### src/rtl/ufeed_acq_pkg.sv
// ---------------------------------------------------------------------------
// ufeed_acq_pkg
// Shared types and constants for the motor Ufeed ADC acquisition block.
//   acq_state_t : frame sequencer states
//   ADC_W       : ADC frame width in bits
//   AVG_DEPTH   : conversions averaged per strobe (UFEED_AVG_EN builds)
//   ACC_W       : accumulator width for the averaging sum
// ---------------------------------------------------------------------------
package ufeed_acq_pkg;

  typedef enum logic [2:0] {
    ST_IDLE  = 3'd0,
    ST_SETUP = 3'd1,
    ST_SHIFT = 3'd2,
    ST_HOLD  = 3'd3,
    ST_OUT   = 3'd4
  } acq_state_t;

  localparam int ADC_W     = 16;
  localparam int AVG_DEPTH = 4;
  localparam int ACC_W     = 18;

endpackage

### src/rtl/motor_ufeed_acq_spi_rx.sv
// ---------------------------------------------------------------------------
// ufeed_spi_rx
// SPI receive engine: generates SCLK and shifts in one ADC_W-bit frame.
// A start pulse raises SCLK on the following cycle; SCLK then toggles every
// clk_div cycles for 2*ADC_W half-periods, and sdo is sampled at each edge
// of clk where SCLK goes high (MSB first). done pulses in the last cycle of
// the final low half-period, when data holds the complete word.
// Ports:
//   clk, rst  : clock, asynchronous active-high reset
//   start     : one-cycle frame start
//   clk_div   : SCLK half-period in clk cycles (>= 2)
//   sdo       : serial data from the ADC
//   done      : one-cycle end-of-frame pulse
//   data      : received word
//   sclk      : serial clock, idle low
// ---------------------------------------------------------------------------
module ufeed_spi_rx
  import ufeed_acq_pkg::*;
(
  input  logic             clk,
  input  logic             rst,
  input  logic             start,
  input  logic [7:0]       clk_div,
  input  logic             sdo,
  output logic             done,
  output logic [ADC_W-1:0] data,
  output logic             sclk
);

  localparam logic [5:0] LAST_HALF = 6'(2*ADC_W - 1);

  logic             active_q;
  logic [7:0]       div_cnt_q;
  logic [5:0]       half_cnt_q;
  logic             sclk_q;
  logic [ADC_W-1:0] shreg_q;
  logic             half_end;
  logic             shift_en;

  assign half_end = active_q && (div_cnt_q == clk_div - 8'd1);
  assign done     = half_end && (half_cnt_q == LAST_HALF);
  // A rising SCLK transition happens at start and at each low->high toggle.
  assign shift_en = start || (half_end && !done && !sclk_q);
  assign data     = shreg_q;
  assign sclk     = sclk_q;

  always_ff @(posedge clk or posedge rst) begin
    if (rst) begin
      active_q   <= 1'b0;
      div_cnt_q  <= '0;
      half_cnt_q <= '0;
      sclk_q     <= 1'b0;
    end else if (start) begin
      active_q   <= 1'b1;
      div_cnt_q  <= '0;
      half_cnt_q <= '0;
      sclk_q     <= 1'b1;
    end else if (half_end) begin
      div_cnt_q <= '0;
      if (done) begin
        active_q <= 1'b0;
        sclk_q   <= 1'b0;
      end else begin
        half_cnt_q <= half_cnt_q + 6'd1;
        sclk_q     <= ~sclk_q;
      end
    end else if (active_q) begin
      div_cnt_q <= div_cnt_q + 8'd1;
    end
  end

  // Shift register is pure datapath; its content is only consumed after a
  // full frame has overwritten every bit.
  always_ff @(posedge clk) begin
    if (shift_en) shreg_q <= {shreg_q[ADC_W-2:0], sdo};
  end

endmodule

### src/rtl/motor_ufeed_acq.sv
// ---------------------------------------------------------------------------
// motor_ufeed_acq
// Periodic acquisition of the motor feed voltage (Ufeed) from a serial ADC.
// A period counter issues ticks every max(sample_period_i,1) cycles while
// acq_en_i is high; each tick accepted in IDLE runs one CS/SCLK frame and
// strobes the result. Ticks arriving during a frame are dropped and set the
// sticky overrun flag (set wins over clear).
// Build option: define UFEED_AVG_EN to average AVG_DEPTH conversions and
// strobe once per group with the truncated mean; otherwise every conversion
// is strobed raw.
// Ports:
//   clk_i, rst_i        : clock, asynchronous active-high reset
//   acq_en_i            : enable periodic acquisition
//   sample_period_i     : conversion period in clk_i cycles
//   adc_cs_n_o          : ADC chip select (active low)
//   adc_sclk_o          : ADC serial clock (idle low)
//   adc_sdo_i           : ADC serial data, MSB first
//   motor_Ufeed_en_o    : one-cycle sample valid strobe
//   motor_Ufeed_o       : sample value, held between strobes
//   overrun_o           : sticky overrun flag
//   overrun_clr_i       : overrun clear
// Parameters: CLK_DIV (SCLK half-period), CS_SETUP, CS_HOLD (>= 1).
// ---------------------------------------------------------------------------
module motor_ufeed_acq
  import ufeed_acq_pkg::*;
#(
  parameter int CLK_DIV  = 4,
  parameter int CS_SETUP = 2,
  parameter int CS_HOLD  = 2
) (
  input  logic        clk_i,
  input  logic        rst_i,
  input  logic        acq_en_i,
  input  logic [15:0] sample_period_i,
  output logic        adc_cs_n_o,
  output logic        adc_sclk_o,
  input  logic        adc_sdo_i,
  output logic        motor_Ufeed_en_o,
  output logic [15:0] motor_Ufeed_o,
  output logic        overrun_o,
  input  logic        overrun_clr_i
);

  localparam logic [15:0] SETUP_LAST = 16'(CS_SETUP - 1);
  localparam logic [15:0] HOLD_LAST  = 16'(CS_HOLD - 1);

  acq_state_t       state_q, state_d;
  logic [15:0]      phase_cnt_q;
  logic             run_q;
  logic [15:0]      per_cnt_q;
  logic [15:0]      reload;
  logic             tick;
  logic             spi_start;
  logic             spi_done;
  logic             spi_sclk;
  logic [ADC_W-1:0] spi_data;
  logic             frame_done;
  logic             overrun_q;
  logic [15:0]      ufeed_q;

  // Period counter: loads on enable and at every tick, ticks at zero.
  assign reload = (sample_period_i == 16'd0) ? 16'd0 : sample_period_i - 16'd1;
  assign tick   = acq_en_i && run_q && (per_cnt_q == 16'd0);

  always_ff @(posedge clk_i or posedge rst_i) begin
    if (rst_i) begin
      run_q     <= 1'b0;
      per_cnt_q <= '0;
    end else if (!acq_en_i) begin
      run_q     <= 1'b0;
      per_cnt_q <= '0;
    end else if (!run_q || tick) begin
      run_q     <= 1'b1;
      per_cnt_q <= reload;
    end else begin
      per_cnt_q <= per_cnt_q - 16'd1;
    end
  end

  // Frame sequencer
  always_comb begin
    state_d    = state_q;
    spi_start  = 1'b0;
    frame_done = 1'b0;
    case (state_q)
      ST_IDLE:  if (tick) state_d = ST_SETUP;
      ST_SETUP: if (phase_cnt_q == SETUP_LAST) begin
                  state_d   = ST_SHIFT;
                  spi_start = 1'b1;
                end
      ST_SHIFT: if (spi_done) state_d = ST_HOLD;
      ST_HOLD:  if (phase_cnt_q == HOLD_LAST) begin
                  state_d    = ST_OUT;
                  frame_done = 1'b1;
                end
      ST_OUT:   state_d = ST_IDLE;
      default:  state_d = ST_IDLE;
    endcase
  end

  always_ff @(posedge clk_i or posedge rst_i) begin
    if (rst_i) begin
      state_q     <= ST_IDLE;
      phase_cnt_q <= '0;
    end else begin
      state_q <= state_d;
      if (state_d != state_q)
        phase_cnt_q <= '0;
      else if (state_q == ST_SETUP || state_q == ST_HOLD)
        phase_cnt_q <= phase_cnt_q + 16'd1;
    end
  end

  ufeed_spi_rx u_spi_rx (
    .clk     (clk_i),
    .rst     (rst_i),
    .start   (spi_start),
    .clk_div (8'(CLK_DIV)),
    .sdo     (adc_sdo_i),
    .done    (spi_done),
    .data    (spi_data),
    .sclk    (spi_sclk)
  );

  assign adc_cs_n_o = !(state_q == ST_SETUP || state_q == ST_SHIFT || state_q == ST_HOLD);
  assign adc_sclk_o = spi_sclk && (state_q == ST_SHIFT);

  // Overrun: a dropped tick sets the flag and takes priority over clear.
  always_ff @(posedge clk_i or posedge rst_i) begin
    if (rst_i)
      overrun_q <= 1'b0;
    else if (tick && state_q != ST_IDLE)
      overrun_q <= 1'b1;
    else if (overrun_clr_i)
      overrun_q <= 1'b0;
  end

  assign overrun_o = overrun_q;

`ifdef UFEED_AVG_EN
  localparam logic [1:0] AVG_LAST = 2'(AVG_DEPTH - 1);

  logic [ACC_W-1:0] acc_q;
  logic [ACC_W-1:0] acc_sum;
  logic [1:0]       avg_cnt_q;
  logic             avg_hit_q;

  assign acc_sum = acc_q + ACC_W'(spi_data);

  // A conversion finishing while disabled is discarded with the group.
  always_ff @(posedge clk_i or posedge rst_i) begin
    if (rst_i) begin
      acc_q     <= '0;
      avg_cnt_q <= '0;
      avg_hit_q <= 1'b0;
      ufeed_q   <= '0;
    end else if (frame_done && acq_en_i) begin
      if (avg_cnt_q == AVG_LAST) begin
        ufeed_q   <= acc_sum[ACC_W-1 -: ADC_W];
        acc_q     <= '0;
        avg_cnt_q <= '0;
        avg_hit_q <= 1'b1;
      end else begin
        acc_q     <= acc_sum;
        avg_cnt_q <= avg_cnt_q + 2'd1;
        avg_hit_q <= 1'b0;
      end
    end else begin
      avg_hit_q <= 1'b0;
      if (!acq_en_i) begin
        acc_q     <= '0;
        avg_cnt_q <= '0;
      end
    end
  end

  assign motor_Ufeed_en_o = (state_q == ST_OUT) && avg_hit_q;
`else
  always_ff @(posedge clk_i or posedge rst_i) begin
    if (rst_i)
      ufeed_q <= '0;
    else if (frame_done)
      ufeed_q <= spi_data;
  end

  assign motor_Ufeed_en_o = (state_q == ST_OUT);
`endif

  assign motor_Ufeed_o = ufeed_q;

endmodule

### config.mk
export PLATFORM = ihp-sg13g2
export DESIGN_NAME = motor_ufeed_acq
export DESIGN_NICKNAME = d
export VERILOG_FILES = /design/src/rtl/ufeed_acq_pkg.sv /design/src/rtl/motor_ufeed_acq_spi_rx.sv /design/src/rtl/motor_ufeed_acq.sv
export SDC_FILE = /design/constraint.sdc
export NUM_CORES = 1
export LEC_CHECK = 0
export BUFFER_PORTS_ARGS = -buffer_cell sg13g2_buf_4
export CORE_ASPECT_RATIO = 2
export CORE_MARGIN = 30
export CORE_UTILIZATION = 50
export CTS_CLUSTER_SIZE = 4
export DETAILED_ROUTE_END_ITERATION = 8
export PLACE_DENSITY = 0.7
export SYNTH_ARGS = -nofsm -noshare
export SYNTH_HDL_FRONTEND = slang
export SYNTH_SLANG_ARGS = --single-unit
### constraint.sdc
create_clock -name clk_i -period 1.9 [get_ports clk_i]
set_input_delay 0.095 -clock clk_i [delete_from_list [all_inputs] [get_ports clk_i]]
set_output_delay 0.095 -clock clk_i [all_outputs]
set_load 0.03 [all_outputs]
Word-level counts from Yosys, hierarchy flattened
Index checks and enable logic that the tools add are counted.
- output and inout bits: 20
- register bits after elaboration: 85
- input port bits: 21
- logic and storage cells: 84
- eq/ne operators: 10
- bitwise gates (word level): 1
- mux-type cells: 29
- reductions and logical operators: 28
- add/sub/neg operators: 5
- operator list (kind ; count):
    16-bit two-way mux ; 5
    16-bit zero test ; 2
    16-bit by 1-bit subtractor with 16-bit output (second input constant) ; 2
    8-bit two-way mux ; 3
    6-bit two-way mux ; 3
    16-bit by 1-bit adder with 16-bit output (second input constant) ; 1
    16-bit by 1-bit == test with 1-bit output (second input constant) ; 1
    1-bit two-way mux ; 13
    3-bit two-way mux ; 4
    3-bit one-hot mux with 4 select lines ; 1
    8-bit by 1-bit adder with 8-bit output (second input constant) ; 1
    8-bit by 2-bit == test with 1-bit output (second input constant) ; 1
    1-bit logical AND ; 8
    2-bit nonzero test ; 4
    6-bit by 1-bit adder with 6-bit output (second input constant) ; 1
    3-bit by 2-bit == test with 1-bit output (second input constant) ; 2
    6-bit by 5-bit == test with 1-bit output (second input constant) ; 1
    3-bit nonzero test ; 2
    1-bit logical OR ; 5
    1-bit zero test ; 4
    2-bit by 1-bit inequality test with 1-bit output (second input constant) ; 2
    2-bit AND reduction ; 2
    3-bit by 1-bit == test with 1-bit output (second input constant) ; 1
    3-bit == test (second input constant) ; 1
    3 further kinds ; 3

Depth between registers and ports, before layout
Gate-level depths: netlist (run 1).
- depth after elaboration: 7
- mapped depth: 10
- mapped depth without buffers: 5

Hierarchy
A second synthesis (run 1) with hierarchy kept.
- cells, all modules: 441
- area total of the unflattened synthesis: 8141.1 um2
- modules (own cells, without submodules) (module ; instances ; seq. area each (um2) ; area an instance (um2) ; cells an instance):
    motor_ufeed_acq ; 1 ; 2596.4 ; 5176.4 ; 290
    ufeed_spi_rx ; 1 ; 1567.6 ; 2964.7 ; 151

Worst setup path before layout (run 1)
Ideal clock, no wire load.
- path type: reg2reg
- from: reg phase_cnt_q[11]
- to: reg ufeed_q[0], in the netlist motor_Ufeed_o[0]
- path buffers: 4
- cell stages (with the launch flop): 10
- clock period less this slack: 1372 ps
- arrival: 1250 ps
- setup slack: 528 ps
- path through: dfrbpq_1 > buf_16 > nor4_2 > and4_1 > buf_4 > and2_2 > and4_1 > buf_8 > buf_16 > mux2_1
- longest elaborated chain between the ends: 3
- RTL lines (item ; line ; text):
    start: declaration ; motor_ufeed_acq.sv:48 ; logic [15:0] phase_cnt_q;
    start signal: assignment ; motor_ufeed_acq.sv:110 ; phase_cnt_q <= phase_cnt_q + 16'd1;
    16-bit by 1-bit == test with 1-bit output ; motor_ufeed_acq.sv:92 ; ST_HOLD: if (phase_cnt_q == HOLD_LAST) begin
    1-bit two-way mux ; motor_ufeed_acq.sv:92 ;
    1-bit two-way mux ; motor_ufeed_acq.sv:85 ; case (state_q)
    named net frame_done ; motor_ufeed_acq.sv:57 ; logic frame_done;
    end signal: assignment ; motor_ufeed_acq.sv:183 ; ufeed_q <= spi_data;
    end: declaration ; motor_ufeed_acq.sv:59 ; logic [15:0] ufeed_q;
The timed path passes the listed nets, and every way through them passes these cells.
A chain may end at the register's enable or synchronous reset.

Final worst setup path (run 1)
- from: reg phase_cnt_q[11]
- to: reg ufeed_q[15], in the netlist motor_Ufeed_o[15]
- longest elaborated chain between the ends: 3
- RTL lines (item ; line):
    16-bit by 1-bit == test with 1-bit output ; motor_ufeed_acq.sv:92
    1-bit two-way mux ; motor_ufeed_acq.sv:92
    1-bit two-way mux ; motor_ufeed_acq.sv:85
No other way between the ends.

==> results of run 1 <==
==> routing by layer <==
layer | global-route usage, % | vias up
Metal1 | - | 1871
Metal2 | 15.6 | 1534
Metal3 | 7.07 | 75
Metal4 | 0.0624 | 0
Metal5 | 0 | -
==> repair_timing <==
item                                    CTS  global route
endpoints found under the setup margin    0             0
endpoints found under the hold margin     3             0
hold buffers                              2             0
==> power by group through the flow <==
stage | combinational (mW) | clock, mW | sequential [mW]
2_1_floorplan | 0.560 | 0 | 2.82
3_3_place_gp | 0.545 | 0 | 2.87
3_5_place_dp | 0.562 | 0 | 2.88
4_1_cts | 0.568 | 1.87 | 2.86
5_1_grt | 0.638 | 1.94 | 2.88
6_report | 0.566 | 1.84 | 2.86
==> sequential cells by signal (all words and copies together), names as in the netlist <==
register	count
phase_cnt_q	16
u_spi_rx.active_q	1
u_spi_rx.half_cnt_q	6
run_q	1
motor_Ufeed_o	16
state_q	3
overrun_o	1
u_spi_rx.sclk	1
per_cnt_q	16
u_spi_rx.data	16
u_spi_rx.div_cnt_q	8
==> metrics by stage <==
stage / total power [mW] / area, um^2 / setup slack, ps / util, % / hold slack, ps
floorplan: 3.38 / 8530 / 393 / - / 178
global placement: 3.42 / 8840 / 295 / 53.4 / 213
detailed placement: 3.44 / 8840 / 257 / 53.4 / 212
CTS: 5.29 / 9690 / 259 / 58.5 / 37.3
global route: 5.46 / 9690 / 122 / 58.5 / 47.1
finish: 5.26 / 9690 / 265 / 58.5 / 52.8
==> kinds of logic after synthesis <==
logic type / count (synthesis) / synth area share, %
DFF: 85 / 49.5
muxes: 32 / 6.90
xor gates and xnor gates: 28 / 4.83
buffers and inverters: 66 / 8.55
AOI/OAI and AO/OA: 74 / 8.76
and+or+nand+nor: 182 / 21.4
other: 1 / 0.0862
==> layout by cell type (no fill, tap or decap), drive strengths merged, types with 11 or more instances in the layout <==
| cell type | Yosys | final |
|---|---|---|
| buf | 34 | 92 |
| dfrbpq | 85 | 85 |
| inv | 32 | 43 |
| mux2 | 32 | 32 |
| nor2 | 32 | 32 |
| o21ai | 27 | 27 |
| nand2 | 24 | 24 |
| nor3 | 24 | 24 |
| a21oi | 24 | 24 |
| nand3 | 20 | 20 |
| nor4 | 20 | 20 |
| a22oi | 18 | 18 |
| xnor2 | 17 | 17 |
| tiehi | 1 | 16 |
| nand4 | 12 | 12 |
| xor2 | 11 | 11 |
| and2 | 11 | 11 |
==> layout make-up <==
| class | count | share of cell area [%] |
|---|---|---|
| flip-flops and latches | 85 | 43.0 |
| multi-input cells | 316 | 36.4 |
| repair buffers | 77 | 9.20 |
| clock buffers | 17 | 7.74 |
| inverters | 32 | 1.82 |
| tie cells | 16 | 1.20 |
| clock inverters | 11 | 0.618 |
==> synthesized netlist by cell type <==
cell type	n
nand4_1	12
dfrbpq_1	85
inv_2	1
a21o_1	2
nor2_1	31
nor4_1	14
xor2_1	11
or3_1	1
nor3_2	1
a21oi_2	2
and2_2	1
nor2b_2	1
mux2_1	32
and2_1	10
nand2_1	24
or4_1	2
inv_1	31
buf_16	3
xnor2_1	17
tiehi	1
nand3_1	20
or2_1	4
nor2b_1	3
buf_8	8
nand2b_1	5
nor4_2	6
buf_4	6
buf_2	5
nor3_1	23
nor2_2	1
and4_1	8
a21oi_1	22
buf_1	12
or3_2	1
a221oi_1	3
and3_1	7
o21ai_1	27
nand3b_1	7
a22oi_1	18
==> how the worst max path moves through the flow <==
stage                        endpoint  slack [ps]  cells after the start
global route           phase_cnt_q[7]         120                      7
global placement     motor_Ufeed_o[2]         290                      6
finish              motor_Ufeed_o[15]         270                      6
CTS                 motor_Ufeed_o[15]         260                      6
floorplan            motor_Ufeed_o[0]         390                      1
detailed placement  motor_Ufeed_o[15]         260                      6
==> critical path: stages (launching register included) <==
cell and delay (ps):
dfrbpq_1 230, nor4_2 170, and4_1 260, and2_2 140
and4_1 260, buf_1 250, mux2_1 210
==> impl_metrics.csv, run 1 <==
group,metric,value,unit
grt,antenna_found_initial,0,
grt,grt_pass1_vias,3499,
power,power_frac_clock,34.9,%
critical_path,crit_start,"phase_cnt_q[11]",
synthesis,synth_top_area_share,49.5,%
layout,fin_nets,566,
sta,hold_viol,0,
clock_network,h-tree-depth,4,
placement,hpwl,11.3,mm
power,power_switching,1.04,mW
run_status,outcome,"finished with violations",
critical_path,ff2ff_setup_slack,270,ps
worst_hold_path,hold-path-cell-count,3,
route,dr.max_layer_used,"Metal4",
clock_network,clk_path_buf_depth,2,
synthesis,netlist_area,8420,um^2
critical_path,reg2regPathDepth,6,
clock_network,clk_latency,300,ps
placement,gp_congestion,0.522,
worst_hold_path,whs_endpoint,"overrun_o",
critical_path,end_kind,"flip-flop",
sta,drv_fanout,1,
route,via_per_inst,6.28,
layout,stdcell_count,554,
layout,antenna_cells,0,
sta,max_freq,612,MHz
route,ant_nets,0,
route,drt_iter0_markers,278,
route,route.metal3.wl,5.29,mm
critical_path,arrival,1810,ps
grt,grt_overflow,0,
floorplan,fp.coreArea,16500,um^2
layout,fillers,871,
grt,grt_max_degree,17,
synthesis,netlist_top_cells_area,"dfrbpq_1, mux2_1, xnor2_1, o21ai_1, nor2_1",
synthesis,synth_top_area_cell,"dfrbpq_1",
clock_network,postCtsSetupBuffers,0,
synthesis,yosysUniqueCellTypes,39,
critical_path,rr_startpoint,"phase_cnt_q[11]",
sta,finalMaxSlewViolations,0,
route,drt_first_pass_iters,4,
critical_path,cp-start-kind,"flip-flop",
synthesis,synth-seq-area-share,49.5,%
power,power.internal,4.22,mW
sta,tns,0,ps
route,dr_wl_metal4,561,um
sta,worstMarginPinSlew,367,ps
critical_path,timing.rr.end,"motor_Ufeed_o[15]",
floorplan,die_w,152,um
layout,syn2layout_area_growth,15.0,%
power,p_sw_share,19.8,%
critical_path,crit_path_max_fanout,8,
placement,portBuffers,40,
power,power.density,543,nW/um^2
worst_hold_path,min_from,"overrun_clr_i",
flow_run,maxCapViolCount,0,
route,postRouteWirelength,14.2,mm
power,pwr-share-seq,54.3,%
layout,multi_input_area,3530,um^2
floorplan,io_pins,41,
synthesis,syn_avg_cell_area,18.0,um^2
floorplan,tap_cells,0,
sta,finalClockSkew,9.04,ps
grt,grt_usage,5.39,%
placement,dp.cells,524,
power,peakVddDrop,2930,uV
sta,slew_headroom,85.4,%
route,metal2_length,8.36,mm
floorplan,fp.dieH,244,um
grt,grt_pass1_wl,22.6,mm
clock_network,cts.sinks,85,
floorplan,num_rows,48,
clock_network,root_buffer,"buf_8",
clock_network,cts_made_buffers,17,
layout,regArea,4160,um^2
sta,final_min_period_over_clock_period,86.0,%
clock_network,cts_resized,0,
clock_network,clkTransAtPathRegs,30,ps
floorplan,start_util,50.9,%
run_status,violations,"max-fanout violations",
worst_hold_path,hp-class,"input pin to flip-flop",
power,leakagePower,489,nW
critical_path,path_class,"flip-flop to flip-flop",
sta,min_period,1630,ps
route,wl_per_cell,25.7,um
layout,drive_gt1_share,13.7,%
route,via_count,3480,
floorplan,dieArea,37000,um^2
synthesis,netlist_instances,468,
power,power_frac_comb,10.7,%
sta,finalSetupViolations,0,
clock_network,cts_tree,"built",
critical_path,crit_required,2070,ps
synthesis,yosys_warnings,1,
sta,rsz0062_at_grt,"false",
synthesis,synth_seq_cells,85,
route,drc,0,
(Power assumes the default switching activity.)
==> run 2, diff against run 1 <==
Settings changed: REMOVE_ABC_BUFFERS set to 1.
==> run 2 against run 1 <==
Effect of this change:
- the flow still finishes with violations (max-fanout violations)
- clock skew down 3.2 ps
- non-clock buffer count up 1
- utilization about the same
==> impl_metrics.csv, run 2 (synthesis results as in run 1) <==
group,metric,value,unit
clock_network,clkTransAtPathRegs,30,ps
placement,preCtsSetupSlack,218,ps
sta,tns,0,ps
sta,min_period,1680,ps
clock_network,clk_path_buf_depth,2,
sta,finalClockSkew,5.86,ps
floorplan,tap_cells,0,
sta,hold_viol,0,
clock_network,root_buffer,"buf_8",
floorplan,fp.coreArea,16500,um^2
sta,slew_headroom,80.7,%
route,drt_iter0_markers,223,
run_status,violations,"max-fanout violations",
placement,gp_congestion,0.524,
sta,final_min_period_over_clock_period,88.5,%
grt,grt_pass1_wl,23.3,mm
floorplan,start_util,50.9,%
sta,fin_ws,218,ps
grt,antenna_found_initial,0,
sta,finalSetupViolations,0,
clock_network,cts_tree,"built",
floorplan,fp.dieH,244,um
route,postRouteWirelength,14.5,mm
placement,portBuffers,40,
critical_path,cpMaxStageDelayCell,"nand4_1",
grt,grt_pass1_vias,3594,
route,wl_per_cell,26.1,um
critical_path,crit_path_max_fanout,7,
clock_network,clk_latency,300,ps
layout,fillers,876,
critical_path,path_class,"flip-flop to flip-flop",
critical_path,cp-start-kind,"flip-flop",
run_status,outcome,"finished with violations",
power,power.total,5.29,mW
flow_run,maxCapViolCount,0,
sta,drv_fanout,1,
critical_path,crit_required,2070,ps
grt,grt_max_degree,17,
critical_path,max_stage_delay,430,ps
layout,final_cell_mix,"dfrbpq_1, inv_1, buf_4",
layout,drive_gt1_share,13.3,%
floorplan,num_rows,48,
power,peakVddDrop,3690,uV
placement,postPlaceCellArea,8830,um^2
floorplan,dieArea,37000,um^2
floorplan,io_pins,41,
route,via_per_inst,6.50,
clock_network,cts_made_buffers,17,
layout,antenna_cells,0,
layout,finalInstanceArea,9680,um^2
clock_network,cts.sinks,85,
critical_path,crit_family,"simple AND/OR/NAND/NOR gates",
grt,grt_usage,5.56,%
critical_path,arrival,1850,ps
layout,final_util,58.5,%
sta,rsz0062_at_grt,"false",
sta,worstMarginPinSlew,483,ps
clock_network,h-tree-depth,4,
power,power.density,546,nW/um^2
route,ant_nets,0,
worst_hold_path,hp-class,"input pin to flip-flop",
sta,finalMaxSlewViolations,0,
layout,mostFrequentLayoutCell,"dfrbpq_1",
critical_path,end_kind,"flip-flop",
layout,syn2layout_area_growth,15.0,%
route,drc,0,
placement,hpwl,11.3,mm
clock_network,cts_resized,0,
power,leakagePower,489,nW
grt,grt_overflow,0,
layout,fin_nets,567,
clock_network,postCtsSetupBuffers,0,
critical_path,critical_path.cell_chain,"or4_1, nor4_2, nand4_1, buf_2, buf_1, nand3b_1, a21oi_1",
sta,max_freq,595,MHz
route,drt_first_pass_iters,4,
critical_path,crit_buf_inv,2,
floorplan,die_w,152,um
route,via_count,3605,
## run 2: changes by cell type in the layout (fill, tap and decap cells not counted)
cell	before	now
dlygate4sd3_1	2	3
buf_2	4	3
buf_1	30	32
buf_8	2	1
## run 2: area by class of cell
cell class | count | area, um^2 | area share (%)
Inverter | 32 | 176 | 1.82
Multi-Input combinational cell | 316 | 3530 | 36.4
Clock inverter | 11 | 59.9 | 0.618
Sequential cell | 85 | 4160 | 43.0
Timing Repair Buffer | 78 | 889 | 9.18
Tie cell | 16 | 116 | 1.20
Clock buffer | 17 | 749 | 7.74
## run 2: worst paths after layout
check                                            start  cells past startpoint                endpoint  slack (ps)
worst max-delay path                      per_cnt_q[0]                      7            per_cnt_q[0]         220
worst min-delay path               sample_period_i[11]                      4           per_cnt_q[11]          60
worst max register to register            per_cnt_q[0]                      7            per_cnt_q[0]         220
worst min register to register  u_spi_rx.half_cnt_q[5]                      2  u_spi_rx.half_cnt_q[5]         290
max in group asynchronous                        rst_i                      4          phase_cnt_q[3]        1210
min in group asynchronous                        rst_i                      2            per_cnt_q[0]         150
## run 2: per-layer routing
| metal | global-route usage (%) | wire length, um | up-vias |
|---|---|---|---|
| Metal5 | 0 | 2 | - |
| Metal4 | 0 | 296 | 4 |
| Metal3 | 7.03 | 5220 | 78 |
| Metal2 | 16.5 | 8960 | 1660 |
| Metal1 | - | - | 1863 |
## run 2: stage by stage
step | hold WS (ps) | std cells
after floorplan | 127 | 449
after global placement | 213 | 524
after detailed placement | 215 | 524
after CTS | 46.4 | 555
after global routing | 65.1 | 555
final | 61.9 | 555
## run 2: power breakdown
part / switching [mW] / internal [mW]
Combinational: 0.333 / 0.238
Clock: 0.570 / 1.28
Sequential: 0.162 / 2.71
## run 2: repair_timing
action                                  in CTS  in global routing
hold endpoints to repair                     4                  0
endpoints found under the setup margin       0                  1
hold buffers                                 3                  0
## run 2: worst reg2reg max path, stage by stage (launching register included)
cell,delay (ps)
dfrbpq_1,220
or4_1,260
nor4_2,220
nand4_1,430
buf_2,210
buf_1,100
nand3b_1,50
a21oi_1,70
==> run 3, diff against run 2 <==
Settings changed: PLACE_DENSITY 0.7 to 0.73.
Clock period 1.9 ns to 1.4 ns, I/O delays scaled along.
==> run 3 against run 2 <==
Effect of this change:
- the flow still finishes with violations (max-fanout violations)
- combinational power grew 63%
- via count is 5.0% higher
- maximum frequency is 26% higher
- sequential cell count is the same
- count of clock-buffer cells in the layout unchanged
- utilization grew 2.6 points
- critical path type unchanged
==> impl_metrics.csv, run 3 (synthesis results as in run 1) <==
group,metric,value,unit
route,drc,0,
critical_path,crit_start,"per_cnt_q[2]",
sta,final_min_period_over_clock_period,95.4,%
clock_network,root_buffer,"buf_8",
sta,finalMaxSlewViolations,0,
critical_path,crit_required,1560,ps
placement,gp_congestion,0.513,
route,via_count,3786,
route,wl_per_cell,25.4,um
sta,max_freq,749,MHz
floorplan,tap_cells,0,
layout,syn2layout_area_growth,20.1,%
flow_run,maxCapViolCount,0,
sta,finalSetupViolations,0,
sta,finalClockSkew,7.80,ps
clock_network,cts.sinks,85,
floorplan,die_w,152,um
sta,worstMarginPinSlew,309,ps
critical_path,path_class,"flip-flop to flip-flop",
power,pwr-share-seq,52.7,%
layout,mostFrequentLayoutCell,"dfrbpq_1",
grt,grt_usage,5.85,%
sta,slew_headroom,87.7,%
layout,fillers,846,
placement,preCtsSetupSlack,34.0,ps
clock_network,clk_latency,300,ps
critical_path,max_stage_delay,230,ps
placement,hpwl,11.9,mm
route,postRouteWirelength,15.2,mm
floorplan,fp.dieH,244,um
sta,min_period,1340,ps
clock_network,cts_made_buffers,17,
sta,fin_ws,64.2,ps
clock_network,clk_path_buf_depth,2,
power,power_frac_comb,12.8,%
floorplan,io_pins,41,
sta,rsz0062_at_grt,"true",
floorplan,start_util,50.9,%
route,drt_first_pass_iters,4,
critical_path,end_kind,"flip-flop",
critical_path,crit_path_max_fanout,6,
clock_network,clkTransAtPathRegs,30,ps
critical_path,cp-start-kind,"flip-flop",
critical_path,ff2ff_setup_slack,60,ps
clock_network,cts_tree,"built",
sta,drv_fanout,1,
power,power_frac_clock,34.4,%
layout,antenna_cells,0,
grt,grt_pass1_vias,3754,
power,power_switching,1.47,mW
layout,final_cell_mix,"dfrbpq_1, buf_1, buf_4",
grt,antenna_found_initial,0,
power,peakVddDrop,4610,uV
grt,grt_pass1_wl,24.4,mm
power,p_sw_share,20.2,%
floorplan,fp.coreArea,16500,um^2
route,ant_nets,0,
floorplan,num_rows,48,
critical_path,timing.rr.end,"per_cnt_q[10]",
run_status,violations,"max-fanout violations",
critical_path,setup.worst_path.end,"per_cnt_q[10]",
critical_path,arrival,1500,ps
route,drt_iter0_markers,212,
grt,grt_overflow,0,
sta,hold-worst-slack,31.7,ps
floorplan,dieArea,37000,um^2
critical_path,critical_path.cell_chain,"or4_1, nor4_2, buf_1, nand3_1, and4_1, nor3_1",
sta,hold_viol,0,
power,power.total,7.26,mW
placement,portBuffers,40,
clock_network,h-tree-depth,4,
power,power.density,718,nW/um^2
route,via_per_inst,6.33,
power,power.internal,5.79,mW
layout,fin_nets,610,
critical_path,reg2regPathDepth,6,
run_status,outcome,"finished with violations",
critical_path,rr_startpoint,"per_cnt_q[2]",
critical_path,cpMaxStageDelayCell,"or4_1",
grt,grt_max_degree,17,
worst_hold_path,hp-class,"input pin to flip-flop",
power,leakagePower,470,nW
layout,drive_gt1_share,15.2,%
==> run 3: cell types whose count changed in the layout (fill, tap and decap cells not counted) <==
| cell | change |
|---|---|
| and4_2 | +2 |
| and4_1 | -2 |
| buf_1 | +29 |
| buf_4 | +6 |
| buf_2 | +4 |
| buf_8 | +4 |
| dfrbpq_1 | -1 |
| dfrbpq_2 | +1 |
==> run 3: worst min-delay path by stage <==
stage | startpoint | endpoint | slack [ps] | cells past startpoint
final | sample_period_i[7] | per_cnt_q[7] | 30 | 4
after global routing | sample_period_i[7] | per_cnt_q[7] | 30 | 4
after CTS | sample_period_i[7] | per_cnt_q[7] | 10 | 4
after detailed placement | acq_en_i | run_q | 190 | 1
after global placement | acq_en_i | run_q | 190 | 1
after floorplan | acq_en_i | run_q | 100 | 0
==> run 3: metal layers <==
layer / track usage [%] / routed length [um] / vias up
Metal1: - / - / 1956
Metal2: 16.9 / 9050 / 1742
Metal3: 7.71 / 5610 / 88
Metal4: 0 / 522 / 0
Metal5: 0 / 0 / -
==> run 3: power by group through the flow <==
stage	sequential [mW]	clock, mW	combinational, mW
6_report	3.83	2.50	0.931
5_1_grt	3.85	2.63	1.04
4_1_cts	3.83	2.54	0.911
3_5_place_dp	3.86	0	0.893
3_3_place_gp	3.85	0	0.859
2_1_floorplan	3.85	0	0.534
==> run 3: critical path, delay by kind of cell, from the launching register on <==
kind | cells | cell delay, ps
buffers and inverters | 1 | 170
DFF | 1 | 190
and+or+nand+nor | 5 | 850
==> run 3: layout make-up <==
| cell class | count | area [um^2] | area share [%] |
|---|---|---|---|
| clock buffer | 17 | 749 | 7.41 |
| tie | 16 | 116 | 1.15 |
| timing repair buffer | 121 | 1320 | 13.0 |
| clock inverter | 11 | 59.9 | 0.592 |
| sequential | 85 | 4170 | 41.2 |
| inverter | 32 | 176 | 1.74 |
| multi-input combinational | 316 | 3530 | 34.9 |
==> run 3: repair_timing <==
action / 4_1_cts / 5_1_grt
endpoints found under the hold margin: 4 / 0
setup buffers: 0 / 10
hold buffers: 3 / 0
setup endpoints to repair: 0 / 47
gates resized for setup: 0 / 8
==> run 3: metrics by stage <==
stage	std cells	instance area (um^2)	TNS, ps	utilization [%]
after floorplan	449	7990	-9190	-
after global placement	556	9150	0	55.3
after detailed placement	558	9160	0	55.4
after CTS	589	10000	0	60.6
after global routing	598	10100	-312	61.1
final	598	10100	0	61.1
